The PDK used here is IHP SG13G2 with a modified .lib file: the timing, capacitance and power values were changed, while the .lef, .gds and wire RC files are unchanged. All results below are for the modified .lib, and differ from what the original PDK gives.

### src/rtl/timing_control_unit.sv
// Timing control unit: waits each FIFO trigger word's interval, then pops it with a one-cycle re strobe.
// Optional build macro TCU_COARSE_SCALE_EN enables the x8 interval prescale selected by trigger bit 7.
module timing_control_unit (
  input  logic       clk,
  input  logic       rst,
  input  logic [7:0] trg_wrd,
  input  logic       fifo_empty,
  output logic       re
);

  typedef enum logic [1:0] {
    IDLE = 2'd0,
    WAIT = 2'd1,
    FIRE = 2'd2,
    GAP  = 2'd3
  } state_t;

`ifdef TCU_COARSE_SCALE_EN
  localparam int CNT_W = 10;
`else
  localparam int CNT_W = 7;
`endif

  localparam logic [CNT_W-1:0] CNT_ONE = 1;

  state_t           state, state_d;
  logic [CNT_W-1:0] cnt, cnt_d;
  logic [CNT_W-1:0] cnt_load;
  logic             re_d;

`ifdef TCU_COARSE_SCALE_EN
  function automatic logic [CNT_W-1:0] eff_interval(input logic [6:0] n, input logic coarse);
    return coarse ? {n, 3'b000} : {3'b000, n};
  endfunction

  assign cnt_load = eff_interval(trg_wrd[6:0], trg_wrd[7]);
`else
  // Bit 7 carries no meaning without the prescaler.
  logic unused_coarse;
  assign unused_coarse = trg_wrd[7];
  assign cnt_load      = trg_wrd[6:0];
`endif

  // State register: sync active-low reset returns to IDLE without popping the pending word
  always_ff @(posedge clk) begin
    if (!rst) begin
      state <= IDLE;
      cnt   <= '0;
      re    <= 1'b0;
    end else begin
      state <= state_d;
      cnt   <= cnt_d;
      re    <= re_d;
    end
  end

  // Next-state logic
  always_comb begin
    state_d = state;
    cnt_d   = cnt;
    case (state)
      IDLE: begin
        if (!fifo_empty) begin
          state_d = WAIT;
          cnt_d   = cnt_load;
        end
      end
      WAIT: begin
        if (cnt != '0) cnt_d = cnt - CNT_ONE;
        else           state_d = FIRE;
      end
      FIRE:    state_d = GAP;
      GAP:     state_d = IDLE;
      default: state_d = IDLE;
    endcase
  end

  // Output logic: re is registered so it is high exactly while the state is FIRE
  always_comb begin
    re_d = (state_d == FIRE);
  end

endmodule

### config.mk
export PLATFORM = ihp-sg13g2
export DESIGN_NAME = timing_control_unit
export DESIGN_NICKNAME = d
export VERILOG_FILES = /design/src/rtl/timing_control_unit.sv
export SDC_FILE = /design/constraint.sdc
export NUM_CORES = 1
export LEC_CHECK = 0
export BUFFER_PORTS_ARGS = -buffer_cell sg13g2_buf_2
export CAP_MARGIN = 10
export CORE_AREA = 24 24 87 90
export DETAILED_ROUTE_END_ITERATION = 10
export DIE_AREA = 0 0 111 114
export HOLD_SLACK_MARGIN = 0.15
export LIB_FILES = /design/modified/sg13g2_stdcell_typ_1p20V_25C.lib
export PLACE_DENSITY = 0.54
export REMOVE_ABC_BUFFERS = 1
export SYNTH_ARGS = -nofsm -noshare
export SYNTH_HDL_FRONTEND = slang
export SYNTH_SLANG_ARGS = --single-unit
### constraint.sdc
create_clock -name clk -period 1.09 [get_ports clk]
set_input_delay 0.109 -clock clk [delete_from_list [all_inputs] [get_ports clk]]
set_output_delay 0.109 -clock clk [all_outputs]
set_load 0.01 [all_outputs]
### ihp-sg13g2_excerpts/config.mk
# Excerpt of ihp-sg13g2/config.mk
# A value set with ?= is a default, which the design's own settings replace.
export DONT_USE_CELLS += \
sg13g2_lgcp_1 \
sg13g2_sighold \
sg13g2_slgcp_1 \
sg13g2_dfrbp_2
export IO_PLACER_V ?= Metal2
export IO_PLACER_H ?= Metal3
export CORE_MARGIN ?= 17.5
export PLACE_DENSITY ?= 0.65
export MIN_ROUTING_LAYER    ?= Metal2
export MAX_ROUTING_LAYER    ?= Metal5
### ihp-sg13g2_excerpts/tech.lef
# Excerpt of ihp-sg13g2/lef/sg13g2_tech.lef
LAYER Metal2
  TYPE ROUTING ;
  DIRECTION VERTICAL ;
  PITCH 0.48 ;
  WIDTH 0.20 ;
END Metal2
LAYER Metal3
  TYPE ROUTING ;
  DIRECTION HORIZONTAL ;
  PITCH 0.42 ;
  WIDTH 0.20 ;
END Metal3
LAYER Metal4
  TYPE ROUTING ;
  DIRECTION VERTICAL ;
  PITCH 0.48 ;
  WIDTH 0.20 ;
END Metal4
LAYER Metal5
  TYPE ROUTING ;
  DIRECTION HORIZONTAL ;
  PITCH 0.42 ;
  WIDTH 0.20 ;
END Metal5
# Excerpt of ihp-sg13g2/lef/sg13g2_stdcell.lef
SITE CoreSite
  CLASS CORE ;
  SIZE 0.48 BY 3.78 ;
END CoreSite
### ihp-sg13g2_excerpts/setRC.tcl
# Excerpt of ihp-sg13g2/setRC.tcl
# Resistance in kohm and capacitance in pF, per um of wire. Final timing uses extracted values instead.
set_layer_rc -layer Metal2 -resistance 2.53519E-03 -capacitance 1.69121E-04
set_layer_rc -layer Metal3 -resistance 1.54329E-03 -capacitance 1.82832E-04
set_layer_rc -layer Metal4 -resistance 6.31424E-04 -capacitance 1.66454E-04
set_layer_rc -layer Metal5 -resistance 6.84051E-04 -capacitance 8.57431E-05
set_wire_rc -signal -resistance 2.07259E-03 -capacitance 1.73072E-04
set_wire_rc -clock -resistance 2.48603E-03 -capacitance 1.44812E-04
### ihp-sg13g2_excerpts/modified/cells.lib
/* modified .lib (not the original values) */
/* An excerpt, not the whole library; the values are the modified ones that the flow read. Cells:
   for some kinds of gate, the type with the most instances after synthesis of run 1. Some cells of
   the worst setup path after layout of run 1 are included. Some of that path's arcs have their
   delay table, with only the index points near the path's slews and loads. Where several tables fit
   an arc's edges, the slowest sets its delay; tables that set no delay on this path are left out.
   The other tables are samples, cut to their first index points. Everything else is left out. */
/* /design/modified/sg13g2_stdcell_typ_1p20V_25C.lib (modified) */
library (sg13g2_stdcell_typ_1p20V_25C) {
  delay_model : table_lookup;
  capacitive_load_unit (1,pf);
  leakage_power_unit : "1pW";
  time_unit : "1ns";
  voltage_unit : "1V";
  nom_voltage : 1.2;
  power_lut_template (POWER_7x7ds1) {
    variable_1 : input_transition_time;
    variable_2 : total_output_net_capacitance;
  }
  lu_table_template (TIMING_DELAY_7x7ds1) {
    variable_1 : input_net_transition;
    variable_2 : total_output_net_capacitance;
  }
  power_lut_template (passive_POWER_7x1ds1) {
    variable_1 : input_transition_time;
  }
  cell (sg13g2_a21oi_1) {
    area : 9.072;
    cell_leakage_power : 100.74;
    pin (Y) {
      direction : "output";
      function : "!((A1*A2)+B1)";
      max_capacitance : 0.3;
      timing () {
        related_pin : "A1";
        timing_sense : negative_unate;
        timing_type : combinational;
        cell_rise (TIMING_DELAY_7x7ds1) {
          index_1 ("0.0186, 0.0966, 0.174");
          index_2 ("0.001, 0.0234, 0.039");
          values ( \
            "0.0469102, 0.178703, 0.268736", \
            "0.0726478, 0.211162, 0.301619", \
            "0.0867366, 0.238452, 0.33006" \
          );
        }
      }
      internal_power () {
        related_pin : "B1";
        rise_power (POWER_7x7ds1) {
          index_1 ("0.0186, 0.0966, 0.174");
          index_2 ("0.001, 0.0234");
          values ( \
            "0.00361584, 0.00433728", \
            "0.00352, 0.00393602", \
            "0.00376829, 0.00381259" \
          );
        }
      }
    }
    pin (A1) {
      direction : "input";
      capacitance : 0.00310434;
      rise_capacitance : 0.0030755;
      fall_capacitance : 0.00313318;
    }
    pin (A2) {
      direction : "input";
      capacitance : 0.00314097;
      rise_capacitance : 0.00318869;
      fall_capacitance : 0.00309325;
    }
    pin (B1) {
      direction : "input";
      capacitance : 0.00296464;
      rise_capacitance : 0.00303726;
      fall_capacitance : 0.00289202;
    }
  }
  cell (sg13g2_a22oi_1) {
    area : 10.8486;
    pin (Y) {
      direction : "output";
      function : "!((A1*A2)+(B1*B2))";
      max_capacitance : 0.3;
      timing () {
        related_pin : "B1";
        timing_sense : negative_unate;
        timing_type : combinational;
        when : "(A1 * !A2)";
        cell_fall (TIMING_DELAY_7x7ds1) {
          index_1 ("0.0186, 0.0966");
          index_2 ("0.001, 0.0234");
          values ( \
            "0.0392895, 0.132523", \
            "0.0650739, 0.169775" \
          );
        }
      }
    }
    pin (A1) {
      direction : "input";
      capacitance : 0.00319672;
      rise_capacitance : 0.00317299;
      fall_capacitance : 0.00322045;
    }
    pin (A2) {
      direction : "input";
      capacitance : 0.00318856;
      rise_capacitance : 0.00324147;
      fall_capacitance : 0.00313566;
    }
    pin (B1) {
      direction : "input";
      capacitance : 0.00312901;
      rise_capacitance : 0.0032703;
      fall_capacitance : 0.00298772;
    }
    pin (B2) {
      direction : "input";
      capacitance : 0.00310585;
      rise_capacitance : 0.00317115;
      fall_capacitance : 0.00304056;
    }
  }
  cell (sg13g2_and2_1) {
    area : 9.072;
    cell_leakage_power : 188.526;
    pin (X) {
      direction : "output";
      function : "(A*B)";
      max_capacitance : 0.3;
      timing () {
        related_pin : "A";
        timing_sense : positive_unate;
        timing_type : combinational;
        cell_rise (TIMING_DELAY_7x7ds1) {
          index_1 ("0.0186, 0.0966");
          index_2 ("0.001, 0.0234, 0.039");
          values ( \
            "0.0881757, 0.179659, 0.237784", \
            "0.130988, 0.223766, 0.28179" \
          );
        }
      }
    }
    pin (A) {
      direction : "input";
      capacitance : 0.00279682;
      rise_capacitance : 0.00279881;
      fall_capacitance : 0.00279481;
    }
    pin (B) {
      direction : "input";
      capacitance : 0.00278973;
      rise_capacitance : 0.00284845;
      fall_capacitance : 0.00273101;
    }
  }
  cell (sg13g2_buf_8) {
    area : 23.5872;
    cell_leakage_power : 796.593;
    pin (X) {
      direction : "output";
      function : "A";
      max_capacitance : 2.4;
      timing () {
        related_pin : "A";
        timing_sense : positive_unate;
        timing_type : combinational;
        cell_rise (TIMING_DELAY_7x7ds1) {
          index_1 ("0.0186, 0.0966");
          index_2 ("0.001, 0.1872, 0.312");
          values ( \
            "0.0502834, 0.11584, 0.15532", \
            "0.0843107, 0.150926, 0.190272" \
          );
        }
      }
    }
    pin (A) {
      direction : "input";
      capacitance : 0.00736657;
      rise_capacitance : 0.00748961;
      fall_capacitance : 0.00724354;
    }
  }
  cell (sg13g2_dfrbpq_1) {
    area : 48.9888;
    cell_leakage_power : 464.57;
    pin (Q) {
      direction : "output";
      function : "IQ";
      max_capacitance : 0.3;
      timing () {
        related_pin : "CLK";
        timing_sense : non_unate;
        timing_type : rising_edge;
        cell_fall (TIMING_DELAY_7x7ds1) {
          index_1 ("0.0186, 0.0966, 0.174");
          index_2 ("0.001, 0.0234");
          values ( \
            "0.163542, 0.221665", \
            "0.203408, 0.261664", \
            "0.230208, 0.288433" \
          );
        }
      }
    }
    pin (CLK) {
      direction : "input";
      capacitance : 0.0025758;
      rise_capacitance : 0.0027615;
      fall_capacitance : 0.00235916;
      internal_power () {
        rise_power (passive_POWER_7x1ds1) {
          index_1 ("0.0186, 0.0966, 0.174");
          values ( \
            "0.0130352, 0.0125794, 0.0126105" \
          );
        }
      }
    }
    pin (D) {
      direction : "input";
      capacitance : 0.00132025;
      rise_capacitance : 0.00131086;
      fall_capacitance : 0.00132964;
    }
    pin (RESET_B) {
      direction : "input";
      capacitance : 0.00473059;
      rise_capacitance : 0.00473983;
      fall_capacitance : 0.00472289;
    }
    ff (IQ,IQN) {
      clear : "RESET_B'";
      clocked_on : "CLK";
      next_state : "D";
    }
  }
  cell (sg13g2_inv_1) {
    area : 5.4432;
    cell_leakage_power : 73.7137;
    pin (Y) {
      direction : "output";
      function : "!(A)";
      max_capacitance : 0.3;
      timing () {
        related_pin : "A";
        timing_sense : negative_unate;
        timing_type : combinational;
        cell_rise (TIMING_DELAY_7x7ds1) {
          index_1 ("0.0186, 0.0966, 0.174");
          index_2 ("0.001, 0.0234");
          values ( \
            "0.0143953, 0.0594278", \
            "0.0278834, 0.0891653", \
            "0.0346215, 0.112721" \
          );
        }
      }
    }
    pin (A) {
      direction : "input";
      capacitance : 0.0030395;
      rise_capacitance : 0.00309435;
      fall_capacitance : 0.00298465;
    }
  }
  cell (sg13g2_mux2_1) {
    area : 18.144;
    cell_leakage_power : 352.265;
    pin (X) {
      direction : "output";
      function : "(!S*A0)+(S*A1)";
      max_capacitance : 0.3;
      timing () {
        related_pin : "A0";
        timing_sense : positive_unate;
        timing_type : combinational;
        cell_rise (TIMING_DELAY_7x7ds1) {
          index_1 ("0.0186, 0.0966, 0.174");
          index_2 ("0.001, 0.0234");
          values ( \
            "0.099536, 0.188509", \
            "0.144279, 0.233672", \
            "0.174726, 0.265244" \
          );
        }
      }
    }
    pin (A0) {
      direction : "input";
      capacitance : 0.00266933;
      rise_capacitance : 0.00271009;
      fall_capacitance : 0.00262856;
    }
    pin (A1) {
      direction : "input";
      capacitance : 0.00276923;
      rise_capacitance : 0.00280982;
      fall_capacitance : 0.00272863;
    }
    pin (S) {
      direction : "input";
      capacitance : 0.0048483;
      rise_capacitance : 0.00489273;
      fall_capacitance : 0.00480387;
    }
  }
  cell (sg13g2_nand2b_1) {
    area : 9.072;
    cell_leakage_power : 101.608;
    pin (Y) {
      direction : "output";
      function : "!(!A_N*B)";
      max_capacitance : 0.3;
      timing () {
        related_pin : "A_N";
        timing_sense : positive_unate;
        timing_type : combinational;
        cell_rise (TIMING_DELAY_7x7ds1) {
          index_1 ("0.0186, 0.0966");
          index_2 ("0.001, 0.0234");
          values ( \
            "0.0661542, 0.149305", \
            "0.10851, 0.192386" \
          );
        }
      }
    }
    pin (A_N) {
      direction : "input";
      capacitance : 0.00177132;
      rise_capacitance : 0.00179496;
      fall_capacitance : 0.00174769;
    }
    pin (B) {
      direction : "input";
      capacitance : 0.00239004;
      rise_capacitance : 0.00248353;
      fall_capacitance : 0.00229656;
    }
  }
  cell (sg13g2_nor2_1) {
    area : 7.2576;
    cell_leakage_power : 67.9973;
    pin (Y) {
      direction : "output";
      function : "!(A+B)";
      max_capacitance : 0.3;
      timing () {
        related_pin : "B";
        timing_sense : negative_unate;
        timing_type : combinational;
        cell_rise (TIMING_DELAY_7x7ds1) {
          index_1 ("0.0186, 0.0966");
          index_2 ("0.001, 0.0234, 0.039");
          values ( \
            "0.0301271, 0.142701, 0.21928", \
            "0.0495706, 0.17271, 0.249374" \
          );
        }
      }
      internal_power () {
        related_pin : "B";
        rise_power (POWER_7x7ds1) {
          index_1 ("0.0186, 0.0966, 0.174");
          index_2 ("0.001, 0.0234");
          values ( \
            "0.00291996, 0.00346611", \
            "0.00281092, 0.003135", \
            "0.00301235, 0.00310609" \
          );
        }
      }
    }
    pin (A) {
      direction : "input";
      capacitance : 0.00361841;
      rise_capacitance : 0.00358449;
      fall_capacitance : 0.00365232;
    }
    pin (B) {
      direction : "input";
      capacitance : 0.00347368;
      rise_capacitance : 0.0035614;
      fall_capacitance : 0.00338595;
    }
  }
  cell (sg13g2_o21ai_1) {
    area : 9.072;
    cell_leakage_power : 187.427;
    pin (Y) {
      direction : "output";
      function : "!((A1+A2)*B1)";
      max_capacitance : 0.3;
      timing () {
        related_pin : "A1";
        timing_sense : negative_unate;
        timing_type : combinational;
        cell_rise (TIMING_DELAY_7x7ds1) {
          index_1 ("0.0186, 0.0966");
          index_2 ("0.001, 0.0234");
          values ( \
            "0.0668415, 0.223627", \
            "0.0953483, 0.256032" \
          );
        }
      }
    }
    pin (A1) {
      direction : "input";
      capacitance : 0.00269724;
      rise_capacitance : 0.00277134;
      fall_capacitance : 0.00262314;
    }
    pin (A2) {
      direction : "input";
      capacitance : 0.00267248;
      rise_capacitance : 0.00282203;
      fall_capacitance : 0.00252293;
    }
    pin (B1) {
      direction : "input";
      capacitance : 0.0025677;
      rise_capacitance : 0.0026397;
      fall_capacitance : 0.00249571;
    }
  }
  cell (sg13g2_or2_2) {
    area : 10.8864;
    cell_leakage_power : 142.901;
    pin (X) {
      direction : "output";
      function : "(A+B)";
      max_capacitance : 0.6;
      timing () {
        related_pin : "B";
        timing_sense : positive_unate;
        timing_type : combinational;
        cell_fall (TIMING_DELAY_7x7ds1) {
          index_1 ("0.0186, 0.0966, 0.174");
          index_2 ("0.001, 0.0468");
          values ( \
            "0.124507, 0.210133", \
            "0.161929, 0.247822", \
            "0.192401, 0.279837" \
          );
        }
      }
    }
    pin (A) {
      direction : "input";
      capacitance : 0.00284906;
      rise_capacitance : 0.00283547;
      fall_capacitance : 0.00286267;
    }
    pin (B) {
      direction : "input";
      capacitance : 0.00264901;
      rise_capacitance : 0.00270979;
      fall_capacitance : 0.00258822;
    }
  }
  cell (sg13g2_or4_1) {
    area : 14.5152;
    pin (X) {
      direction : "output";
      function : "(A+B+C+D)";
      max_capacitance : 0.3;
      timing () {
        related_pin : "B";
        timing_sense : positive_unate;
        timing_type : combinational;
        cell_fall (TIMING_DELAY_7x7ds1) {
          index_1 ("0.0186, 0.0966");
          index_2 ("0.001, 0.0234");
          values ( \
            "0.197644, 0.292401", \
            "0.226558, 0.321486" \
          );
        }
      }
    }
    pin (A) {
      direction : "input";
      capacitance : 0.00300191;
      rise_capacitance : 0.00301718;
      fall_capacitance : 0.00298663;
    }
    pin (B) {
      direction : "input";
      capacitance : 0.00289669;
      rise_capacitance : 0.00293741;
      fall_capacitance : 0.00285599;
    }
    pin (C) {
      direction : "input";
      capacitance : 0.00285869;
      rise_capacitance : 0.00291783;
      fall_capacitance : 0.00279957;
    }
    pin (D) {
      direction : "input";
      capacitance : 0.00276346;
      rise_capacitance : 0.00288442;
      fall_capacitance : 0.00264249;
    }
  }
  cell (sg13g2_tiehi) {
    area : 7.2576;
    cell_leakage_power : 88.2605;
    pin (L_HI) {
      direction : "output";
      function : "1";
    }
  }
}
The following results are with the modified .lib, not the original.
# == Use of the excerpt's cells after synthesis of run 1 ==
# synth_cells_by_type
cell,n,total_area_um2
nor2_1,13,94.3
dfrbpq_1,10,489.9
a21oi_1,9,81.6
o21ai_1,7,63.5
and2_1,4,36.3
nand2b_1,4,36.3
inv_1,4,21.8
or2_2,3,32.7
a22oi_1,3,32.5
mux2_1,2,36.3
buf_8,1,23.6
or4_1,1,14.5
tiehi,1,7.3
types not in the excerpt (11),12,143.3
total,74,1113.9

# == Slew, load and delay along the final worst setup path of run 1 ==
# Extracted parasitics: loads include the wires, and delays are computed at the effective capacitance, not at the whole load.
# layout_path_start
path_type,reg-to-reg
launch_clk_at_ns,0.1358
# layout_arcs
cell,pins,edge_in_out,input_wire_delay_ns,in_slew_ns,output_load_pF,arc_delay_ns
dfrbpq_1,CLK to Q,rise to fall,0.0000,0.0498,0.0216,0.2327
or4_1,B to X,fall to fall,0.0004,0.0784,0.0132,0.2711
nor2_1,B to Y,fall to rise,0.0002,0.0807,0.0086,0.0864
a22oi_1,B1 to Y,rise to fall,0.0000,0.0801,0.0042,0.0742
or2_2,B to X,fall to fall,0.0000,0.0556,0.0040,0.1478
a21oi_1,A1 to Y,fall to rise,0.0000,0.0379,0.0029,0.0646
# layout_path_end
t_arrival_ns,1.0133
required_ns,1.0978
slack_ns,0.0845

The following results are with the modified .lib, not the original.
==> impl_metrics.env, run 1 <==
export IMPL_r2r_start="cnt[1]$_SDFFE_PN0P_"
export IMPL_regArea_um2=497
export IMPL_cp_required_ps=1100
export IMPL_total_power_mw=1.24
export IMPL_report_final_hold_viol_count=0
export IMPL_critPathLaunch="cnt[1]$_SDFFE_PN0P_"
export IMPL_ir_drop_v=0.00656
export IMPL_grt_pass1_wl_mm=3.38
export IMPL_fin_util=0.361
export IMPL_min_period_ps=1010
export IMPL_maxCapViolCount=0
export IMPL_worst_path_max_fanout=4
export IMPL_cts_buffer_depth=2
export IMPL_hp_class="in -> reg"
export IMPL_cts_sinks=10
export IMPL_period_share=0.923
export IMPL_synth_distinct_cells=24
export IMPL_placed_cell_area_um2=1310
export IMPL_path_class="reg -> reg"
export IMPL_synth_top_area_cell="dfrbpq_1"
export IMPL_nWellTaps=0
export IMPL_die_x_um=111
export IMPL_wl_per_cell_um=19.8
export IMPL_ys_warn_count=1
export IMPL_setup_ws_ps=84.5
export IMPL_syn_area_per_cell_um2=15.1
export IMPL_clk_pin_slew_ps=50
export IMPL_fmax_ghz=0.995
export IMPL_crit_arrival_ps=1010
export IMPL_cts_tree="done"
export IMPL_antenna_cells=0
export IMPL_clk_latency_ps=140
export IMPL_overflow=0
export IMPL_io_pins=12
export IMPL_power_density_nw_per_um2=902
export IMPL_dr_pass1_iters=4
export IMPL_cp_end_kind="register"
export IMPL_route_metal4_wl_um=31
export IMPL_mostFrequentLayoutCell="buf_2"
export IMPL_layoutNonFillerInstCount=106
export IMPL_drive_gt1_frac=0.245
export IMPL_reg2reg_slack_ps=80
export IMPL_finalHoldWorstSlack_ps=233
export IMPL_rows=16
export IMPL_die_area_um2=12700
export IMPL_setup_tns_ps=0
export IMPL_setup_viol=0
export IMPL_critPathLaunchType="register"
export IMPL_drv_fanout=0
export IMPL_dp_hpwl_mm=1.73
export IMPL_metal2_length_mm=1.22
export IMPL_grt_pass1_vias=552
export IMPL_seq_area_frac_synth=0.440
export IMPL_gp_congestion=0.476
export IMPL_ant_nets=0
export IMPL_vias_per_cell=5.20
export IMPL_metal3_length_um=853
export IMPL_clockRootBuffer="buf_2"
export IMPL_fillerInstances=259
export IMPL_drv_slew=0
export IMPL_fin_area_um2=1370
export IMPL_numCtsBuffers=3
export IMPL_cts_htree_levels=1
export IMPL_final_cell_mix="buf_2 (15), nor2_1 (13), tiehi (10)"
export IMPL_die_height_um=114
export IMPL_nets=119
export IMPL_routed_wl_mm=2.10
export IMPL_tightestPinTransition_ps=123
export IMPL_highest_layer="Metal4"
export IMPL_p_leak_nw=227
export IMPL_synthTopCellsByArea="dfrbpq_1 (44%), nor2_1 (8.5%), a21oi_1 (7.3%)"
export IMPL_dr_first_iter_drc_count=39
export IMPL_place_ws_ps=37.7
export IMPL_netlist_instances=74
export IMPL_route_detailed_drc=0
export IMPL_skew_ps=0.766
export IMPL_ys_seq_elements=10
export IMPL_timing_rr_end="cnt[5]$_SDFFE_PN0P_"
export IMPL_max_slew_margin=0.951
export IMPL_initial_core_util=0.293
export IMPL_antenna_found_initial=0
export IMPL_status="complete, no violations"
export IMPL_synth_area_um2=1110
export IMPL_numPortBuffers=10
export IMPL_grt_max_degree=9
export IMPL_multiInputGateArea_um2=562
export IMPL_synthToLayoutAreaGrowth_pct=23.1
export IMPL_dp_cells=102
export IMPL_grt_usage=0.0250
export IMPL_critPathCapture="cnt[5]$_SDFFE_PN0P_"
export IMPL_vias=551
export IMPL_rsz0062_at_grt="false"
export IMPL_core_um2=3800
export IMPL_r2r_cells=5
export IMPL_synth_top_area_frac=0.440
[synthesized netlist by cell type]
| master | instances |
|---|---|
| a22oi_1 | 3 |
| tiehi | 1 |
| and2_1 | 4 |
| nor3_1 | 1 |
| nor2_2 | 1 |
| or2_2 | 3 |
| o21ai_1 | 7 |
| a21o_1 | 2 |
| dfrbpq_1 | 10 |
| buf_4 | 1 |
| inv_1 | 4 |
| nand3_1 | 1 |
| nor2_1 | 13 |
| nor2b_1 | 1 |
| mux2_1 | 2 |
| or3_2 | 1 |
| nand2_1 | 1 |
| nand2b_1 | 4 |
| nor4_2 | 1 |
| nor4_1 | 1 |
| nand4_1 | 1 |
| a21oi_1 | 9 |
| or4_1 | 1 |
| buf_8 | 1 |
[timing repair]
| action | CTS | global route |
|---|---|---|
| hold buffers | 1 | 0 |
| resized for setup | 0 | 6 |
| setup buffers | 0 | 0 |
| setup endpoints to repair | 0 | 7 |
| endpoints found under the hold margin | 1 | 0 |
[registers in the layout, summed over array words and instances, names as in the netlist]
name   cells
state      2
re         1
cnt        7
[cells by family (layout without fill, tap and decap cells)]
family	count (synthesis)	in the layout	synth area share
and+or+nand+nor	34	34	0.285
AOI/OAI and AO/OA	21	21	0.182
buffers and inverters	6	29	0.0538
muxes	2	2	0.0326
other	1	10	0.00652
DFF	10	10	0.440
[per-layer routing]
layer,GRT usage,vias to the layer above
Metal1,-,319
Metal2,0.0721,227
Metal3,0.0332,5
Metal4,0,0
Metal5,0,-
[critical path: stages (launching register included)]
cell      delay (ps)
dfrbpq_1         230
or4_1            270
nor2_1            90
a22oi_1           70
or2_2            150
a21oi_1           60
[how the worst min path moves through the flow]
stage	start	to	slack, ps	cells after the start
2_1_floorplan	rst	state[0]$_SDFF_PN0_	220	1
4_1_cts	trg_wrd[6]	cnt[6]$_SDFFE_PN0P_	220	5
3_3_place_gp	rst	state[0]$_SDFF_PN0_	280	2
3_5_place_dp	rst	state[0]$_SDFF_PN0_	290	2
5_1_grt	trg_wrd[6]	cnt[6]$_SDFFE_PN0P_	230	5
6_report	trg_wrd[6]	cnt[6]$_SDFFE_PN0P_	230	5
[where the power goes]
group	internal, mW	total, mW	switching [mW]
combinational	0.219	0.375	0.156
clock	0.0635	0.135	0.0710
sequential	0.686	0.727	0.0416
[area by class of cell]
type                       count  share of cell area
multi-input combinational     57               0.410
sequential                    10               0.362
timing repair buffer          22               0.139
tie                           10              0.0529
clock buffer                   3              0.0198
inverter                       4              0.0159
Power figures use the tool's default switching activity.
==> inputs of run 2 (changes only) <==
ABC_AREA = 1   (was not set)
TNS_END_PERCENT = 100   (was not set)
The following results are with the modified .lib, not the original.
==> run 2 against run 1 <==
  * Cell area increased by 1.7%
  * Via count is 1.5% higher
  * Sequential power hardly changed
  * Largest cell class unchanged
==> impl_metrics.env, run 2 <==
export IMPL_synth_top_area_cell="dfrbpq_1"
export IMPL_r2r_start="cnt[1]$_SDFFE_PN0P_"
export IMPL_max_slew_margin=0.927
export IMPL_setup_ws_ps=87.0
export IMPL_ys_seq_elements=10
export IMPL_synth_top_flop_cell="dfrbpq_1"
export IMPL_globalRoutemetal3Util=0.0358
export IMPL_seq_area_frac_synth=0.442
export IMPL_dr_pass1_iters=2
export IMPL_report_final_hold_viol_count=0
export IMPL_crit_top_cell="nor2b_1"
export IMPL_vias_per_cell=4.86
export IMPL_busiest_layer="Metal2"
export IMPL_antenna_found_initial=0
export IMPL_critical_path_slowest_cell="dfrbpq_2"
export IMPL_synth_area_um2=1110
export IMPL_path_class="reg -> reg"
export IMPL_crit_family="simple AND/OR/NAND/NOR gates"
export IMPL_comb_power_share=0.309
export IMPL_fmax_ghz=0.997
export IMPL_min_period_ps=1000
export IMPL_internal_power_mw=0.957
export IMPL_antenna_cells=0
export IMPL_ys_warn_count=1
export IMPL_mostFrequentLayoutCell="nor3_1"
export IMPL_overflow=0
export IMPL_clk_pin_slew_ps=50
export IMPL_max_stage_delay_ps=210
export IMPL_crit_arrival_ps=1030
export IMPL_period_share=0.920
export IMPL_largest_register_ffs=7
export IMPL_cts_buffer_depth=2
export IMPL_grt_max_degree=9
export IMPL_cts_tree="done"
export IMPL_synth_top_area_frac=0.442
export IMPL_initial_core_util=0.292
export IMPL_use_metal2=0.0667
export IMPL_reg2reg_slack_ps=90
export IMPL_grt_usage=0.0246
export IMPL_nets=128
export IMPL_clockPowerShare=0.108
export IMPL_metal4_usage=0
export IMPL_ant_nets=0
export IMPL_synth_distinct_cells=17
export IMPL_power_switching_mw=0.285
export IMPL_nWellTaps=0
export IMPL_rsz0062_at_grt="true"
export IMPL_wl_per_cell_um=16.9
export IMPL_clockRootBuffer="buf_2"
export IMPL_die_area_um2=12700
export IMPL_p_leak_nw=224
export IMPL_skew_ps=2.82
export IMPL_routed_wl_mm=1.95
export IMPL_route_detailed_drc=0
export IMPL_drv_fanout=0
export IMPL_hold_path_cell_count=4
export IMPL_power_density_nw_per_um2=890
export IMPL_io_pins=12
export IMPL_final_cell_mix="nor3_1 (17), buf_2 (15), inv_1 (12)"
export IMPL_cts_htree_levels=1
export IMPL_dr_first_iter_drc_count=39
export IMPL_drv_slew=0
export IMPL_syn_area_per_cell_um2=13.7
export IMPL_synthToLayoutAreaGrowth_pct=25.9
export IMPL_gp_congestion=0.477
export IMPL_status="complete, no violations"
export IMPL_grt_pass1_vias=570
export IMPL_synthTopCellsByCount="nor3_1 (17), inv_1 (12), dfrbpq_1 (10)"
export IMPL_hp_start="fifo_empty"
export IMPL_crit_cells=10
export IMPL_crit_path_cell_trace="nor2_2 > nand3_1 > buf_2 > buf_1 > nor3_1 > nor2b_1 > nor3_1 > nor2b_1 > nor2b_1 > nor2_2"
export IMPL_synth_most_common_cell="nor3_1"
export IMPL_cp_end_kind="register"
export IMPL_fin_util=0.367
export IMPL_place_ws_ps=71.2
export IMPL_holdPathEnd="state[0]$_SDFF_PN0_"
export IMPL_crit_buf_inv=2
export IMPL_cts_sinks=10
export IMPL_seq_power_share=0.583
export IMPL_clk_latency_ps=140
export IMPL_rows=16
export IMPL_drive_gt1_frac=0.191
export IMPL_die_height_um=114
export IMPL_synthTopCellsByArea="dfrbpq_1 (44%), nor3_1 (14%), nor2b_1 (6.5%)"
export IMPL_vias=559
export IMPL_r2r_cells=10
export IMPL_dp_hpwl_mm=1.60
export IMPL_top_register="cnt"
export IMPL_cp_required_ps=1110
export IMPL_numPortBuffers=10
export IMPL_top_regs="cnt (7), state (2), re (1)"
export IMPL_critPathLaunchType="register"
export IMPL_netlist_instances=81
export IMPL_die_x_um=111
export IMPL_ir_drop_v=0.00415
export IMPL_maxCapViolCount=0
export IMPL_switching_share=0.229
export IMPL_grt_pass1_wl_mm=3.30
export IMPL_hp_class="in -> reg"
export IMPL_finalHoldWorstSlack_ps=201
export IMPL_core_um2=3800
export IMPL_timing_rr_end="cnt[6]$_SDFFE_PN0P_"
export IMPL_fillerInstances=264
export IMPL_setup_viol=0
export IMPL_numCtsBuffers=3
export IMPL_tightestPinTransition_ps=182
export IMPL_worst_path_max_fanout=4
run 2: changes by cell type after synthesis, sizes merged, moves of 3 or more:
cell    change
nor2b       +7
nor3       +16
a22oi       -3
inv         +8
nor2        -3
and2        -4
o21ai       -3
nand2b      -3
or2         -3
run 2: area by class of cell:
cell class	instances	area, µm²	share of cell area
multi-input cells	57	539	0.386
repair buffers	23	198	0.142
tie cells	10	72.6	0.0520
flip-flops and latches	10	494	0.354
clock buffers	3	27.2	0.0195
inverters	12	65.3	0.0468
run 2: cell families (layout without fill, tap and decap cells):
family | count (synthesis) | in the layout | share of synthesized area
simple gates | 43 | 43 | 0.357
buf+inv | 13 | 38 | 0.0655
compound gates | 11 | 11 | 0.0900
flops | 10 | 10 | 0.442
xor+xnor | 3 | 3 | 0.0393
other cells | 1 | 10 | 0.00655
run 2: worst max path at each step:
stage | start | endpoint | slack (ps)
2_1_floorplan | cnt[0]$_SDFFE_PN0P_ | cnt[6]$_SDFFE_PN0P_ | -40
3_3_place_gp | cnt[1]$_SDFFE_PN0P_ | cnt[6]$_SDFFE_PN0P_ | 80
3_5_place_dp | cnt[1]$_SDFFE_PN0P_ | cnt[6]$_SDFFE_PN0P_ | 70
4_1_cts | cnt[1]$_SDFFE_PN0P_ | cnt[6]$_SDFFE_PN0P_ | 50
5_1_grt | cnt[0]$_SDFFE_PN0P_ | cnt[6]$_SDFFE_PN0P_ | -6
6_report | cnt[1]$_SDFFE_PN0P_ | cnt[6]$_SDFFE_PN0P_ | 90
run 2: tightest hold or removal path, delay by kind of cell:
family,cells,cell delay (ps)
buffers and inverters,2,70
AOI/OAI and AO/OA,2,130
run 2: stage by stage:
stage,instances,total power [mW],setup TNS (ps),area (µm²)
after global placement,110,1.10,0,1340
after global routing,115,1.32,-7.71,1400
final,115,1.24,0,1400
after CTS,114,1.24,0,1380
after detailed placement,110,1.10,0,1340
after floorplan,89,0.999,-147,1170
run 2: what timing repair did:
item | CTS | global route
endpoints found under the hold margin | 1 | 0
setup buffers | 0 | 1
endpoints found under the setup margin | 0 | 7
hold buffers | 1 | 0
resized for setup | 0 | 3
run 2: routing by layer:
| layer | wire, µm | vias up | part of all wire |
|---|---|---|---|
| Metal5 | 0 | - | 0 |
| Metal4 | 59 | 0 | 0.030 |
| Metal3 | 802 | 4 | 0.41 |
| Metal2 | 1090 | 224 | 0.56 |
| Metal1 | - | 331 | - |
run 2: power by group through the flow:
stage / Clock [mW] / Sequential (mW) / Combinational (mW)
4_1_cts: 0.142 / 0.721 / 0.374
3_3_place_gp: 0 / 0.729 / 0.367
3_5_place_dp: 0 / 0.730 / 0.370
5_1_grt: 0.157 / 0.732 / 0.430
2_1_floorplan: 0 / 0.724 / 0.275
6_report: 0.134 / 0.724 / 0.384
==> inputs of run 3 (changes only) <==
REMOVE_ABC_BUFFERS = not set   (was 1)
The following results are with the modified .lib, not the original.
==> run 3 against run 2 <==
  * Fmax fell by 3.4%
  * Clock power grew 13%
  * Via count is 7.0% higher
  * Clock skew about the same
  * First-iteration DRC count increased by 51%
  * Power rose by 4.9%
  * Sequential share of layout area shrank 1.4 points
  * Sequential cell count unchanged
  * Sequential power increased by 0.8%
  * Critical path type unchanged
  * Critical endpoint unchanged
  * Highest routed layer unchanged
==> impl_metrics.env, run 3 (same netlist as run 2, synthesis figures left out) <==
export IMPL_drive_gt1_frac=0.231
export IMPL_numCtsBuffers=3
export IMPL_layoutNonFillerInstCount=121
export IMPL_finalHoldWorstSlack_ps=215
export IMPL_top_register="cnt"
export IMPL_critPathLaunchType="register"
export IMPL_clk_pin_slew_ps=50
export IMPL_maxCapViolCount=0
export IMPL_status="complete, no violations"
export IMPL_io_pins=12
export IMPL_grt_usage=0.0250
export IMPL_worst_path_max_fanout=4
export IMPL_cp_end_kind="register"
export IMPL_nets=133
export IMPL_vias=598
export IMPL_grt_pass1_wl_mm=3.33
export IMPL_p_leak_nw=216
export IMPL_die_height_um=114
export IMPL_rows=16
export IMPL_route_detailed_drc=0
export IMPL_dp_hpwl_mm=1.61
export IMPL_setup_viol=0
export IMPL_min_period_ps=1040
export IMPL_largest_register_ffs=7
export IMPL_drv_slew=0
export IMPL_max_slew_margin=0.933
export IMPL_final_cell_mix="nor3_1 (16), buf_2 (16), buf_1 (15)"
export IMPL_dp_cells=108
export IMPL_vias_per_cell=4.94
export IMPL_period_share=0.952
export IMPL_cts_htree_levels=1
export IMPL_power_density_nw_per_um2=894
export IMPL_core_um2=3800
export IMPL_setup_ws_ps=52.0
export IMPL_tightestPinTransition_ps=168
export IMPL_antenna_cells=0
export IMPL_grt_pass1_vias=562
export IMPL_overflow=0
export IMPL_dr_pass1_iters=4
export IMPL_r2r_cells=9
export IMPL_total_power_mw=1.30
export IMPL_ir_drop_v=0.00346
export IMPL_path_class="reg -> reg"
export IMPL_drv_fanout=0
export IMPL_cts_sinks=10
export IMPL_initial_core_util=0.292
export IMPL_rsz0062_at_grt="true"
export IMPL_holdPathEnd="state[0]$_SDFF_PN0_"
export IMPL_clk_latency_ps=140
export IMPL_clockRootBuffer="buf_2"
export IMPL_hp_start="fifo_empty"
export IMPL_fmax_ghz=0.963
export IMPL_dr_first_iter_drc_count=59
export IMPL_report_final_hold_viol_count=0
export IMPL_die_area_um2=12700
export IMPL_r2r_start="cnt[0]$_SDFFE_PN0P_"
export IMPL_cp_required_ps=1120
export IMPL_hold_path_cell_count=4
export IMPL_timing_rr_end="cnt[6]$_SDFFE_PN0P_"
export IMPL_place_ws_ps=54.9
export IMPL_reg2reg_slack_ps=50
export IMPL_grt_max_degree=8
export IMPL_cts_tree="done"
export IMPL_top_regs="cnt (7), state (2), re (1)"
export IMPL_skew_ps=2.47
export IMPL_synthToLayoutAreaGrowth_pct=31.6
export IMPL_fin_util=0.384
export IMPL_antenna_found_initial=0
export IMPL_routed_wl_mm=2.07
export IMPL_die_x_um=111
export IMPL_cts_buffer_depth=2
export IMPL_wl_per_cell_um=17.1
export IMPL_ant_nets=0
export IMPL_numPortBuffers=10
export IMPL_nWellTaps=0
export IMPL_gp_congestion=0.471
export IMPL_crit_arrival_ps=1060
export IMPL_hp_class="in -> reg"
run 3: stage by stage:
step | instance area (µm²) | setup TNS (ps)
2_1_floorplan | 1180 | -64.2
3_3_place_gp | 1320 | 0
3_5_place_dp | 1320 | 0
4_1_cts | 1380 | 0
5_1_grt | 1460 | -195
6_report | 1460 | 0
run 3: repair_timing:
item / in CTS / in global routing
gates resized for setup: 0 / 8
setup buffers: 0 / 8
hold buffers: 1 / 0
setup endpoints to repair: 0 / 7
hold endpoints to repair: 4 / 0
run 3: how the worst max path moves through the flow:
| stage | start | endpoint | slack, ps | cells past startpoint |
|---|---|---|---|---|
| final | cnt[0]$_SDFFE_PN0P_ | cnt[6]$_SDFFE_PN0P_ | 50 | 9 |
| after global routing | cnt[0]$_SDFFE_PN0P_ | cnt[4]$_SDFFE_PN0P_ | -50 | 8 |
| after CTS | cnt[0]$_SDFFE_PN0P_ | cnt[6]$_SDFFE_PN0P_ | 40 | 9 |
| after detailed placement | cnt[0]$_SDFFE_PN0P_ | cnt[6]$_SDFFE_PN0P_ | 50 | 9 |
| after global placement | cnt[0]$_SDFFE_PN0P_ | cnt[6]$_SDFFE_PN0P_ | 50 | 9 |
| after floorplan | cnt[0]$_SDFFE_PN0P_ | cnt[6]$_SDFFE_PN0P_ | -30 | 8 |
run 3: routing by layer:
layer / global-route usage / vias to the layer above / wire (µm)
Metal5: 0 / - / 0
Metal4: 0 / 0 / 21
Metal3: 0.0386 / 6 / 856
Metal2: 0.0648 / 252 / 1190
Metal1: - / 340 / -
run 3: cell type report:
cell class	count	area, µm²
clock buffers	4	34.5
inverters	12	67.1
repair buffers	28	236
tie cells	10	72.6
flip-flops and latches	10	495
multi-input cells	57	553
fillers	265	2340
run 3: critical path: stages (launching register included):
cell	delay [ps]
dfrbpq_2	220
nor2_2	50
nand3_1	140
nor4_2	130
nor2_2	70
nor2_2	80
buf_2	100
inv_2	20
nor2b_2	70
nor2_2	40
run 3: report_power, final:
group / internal (mW) / switching, mW
sequential: 0.689 / 0.0413
combinational: 0.231 / 0.191
clock: 0.0755 / 0.0761
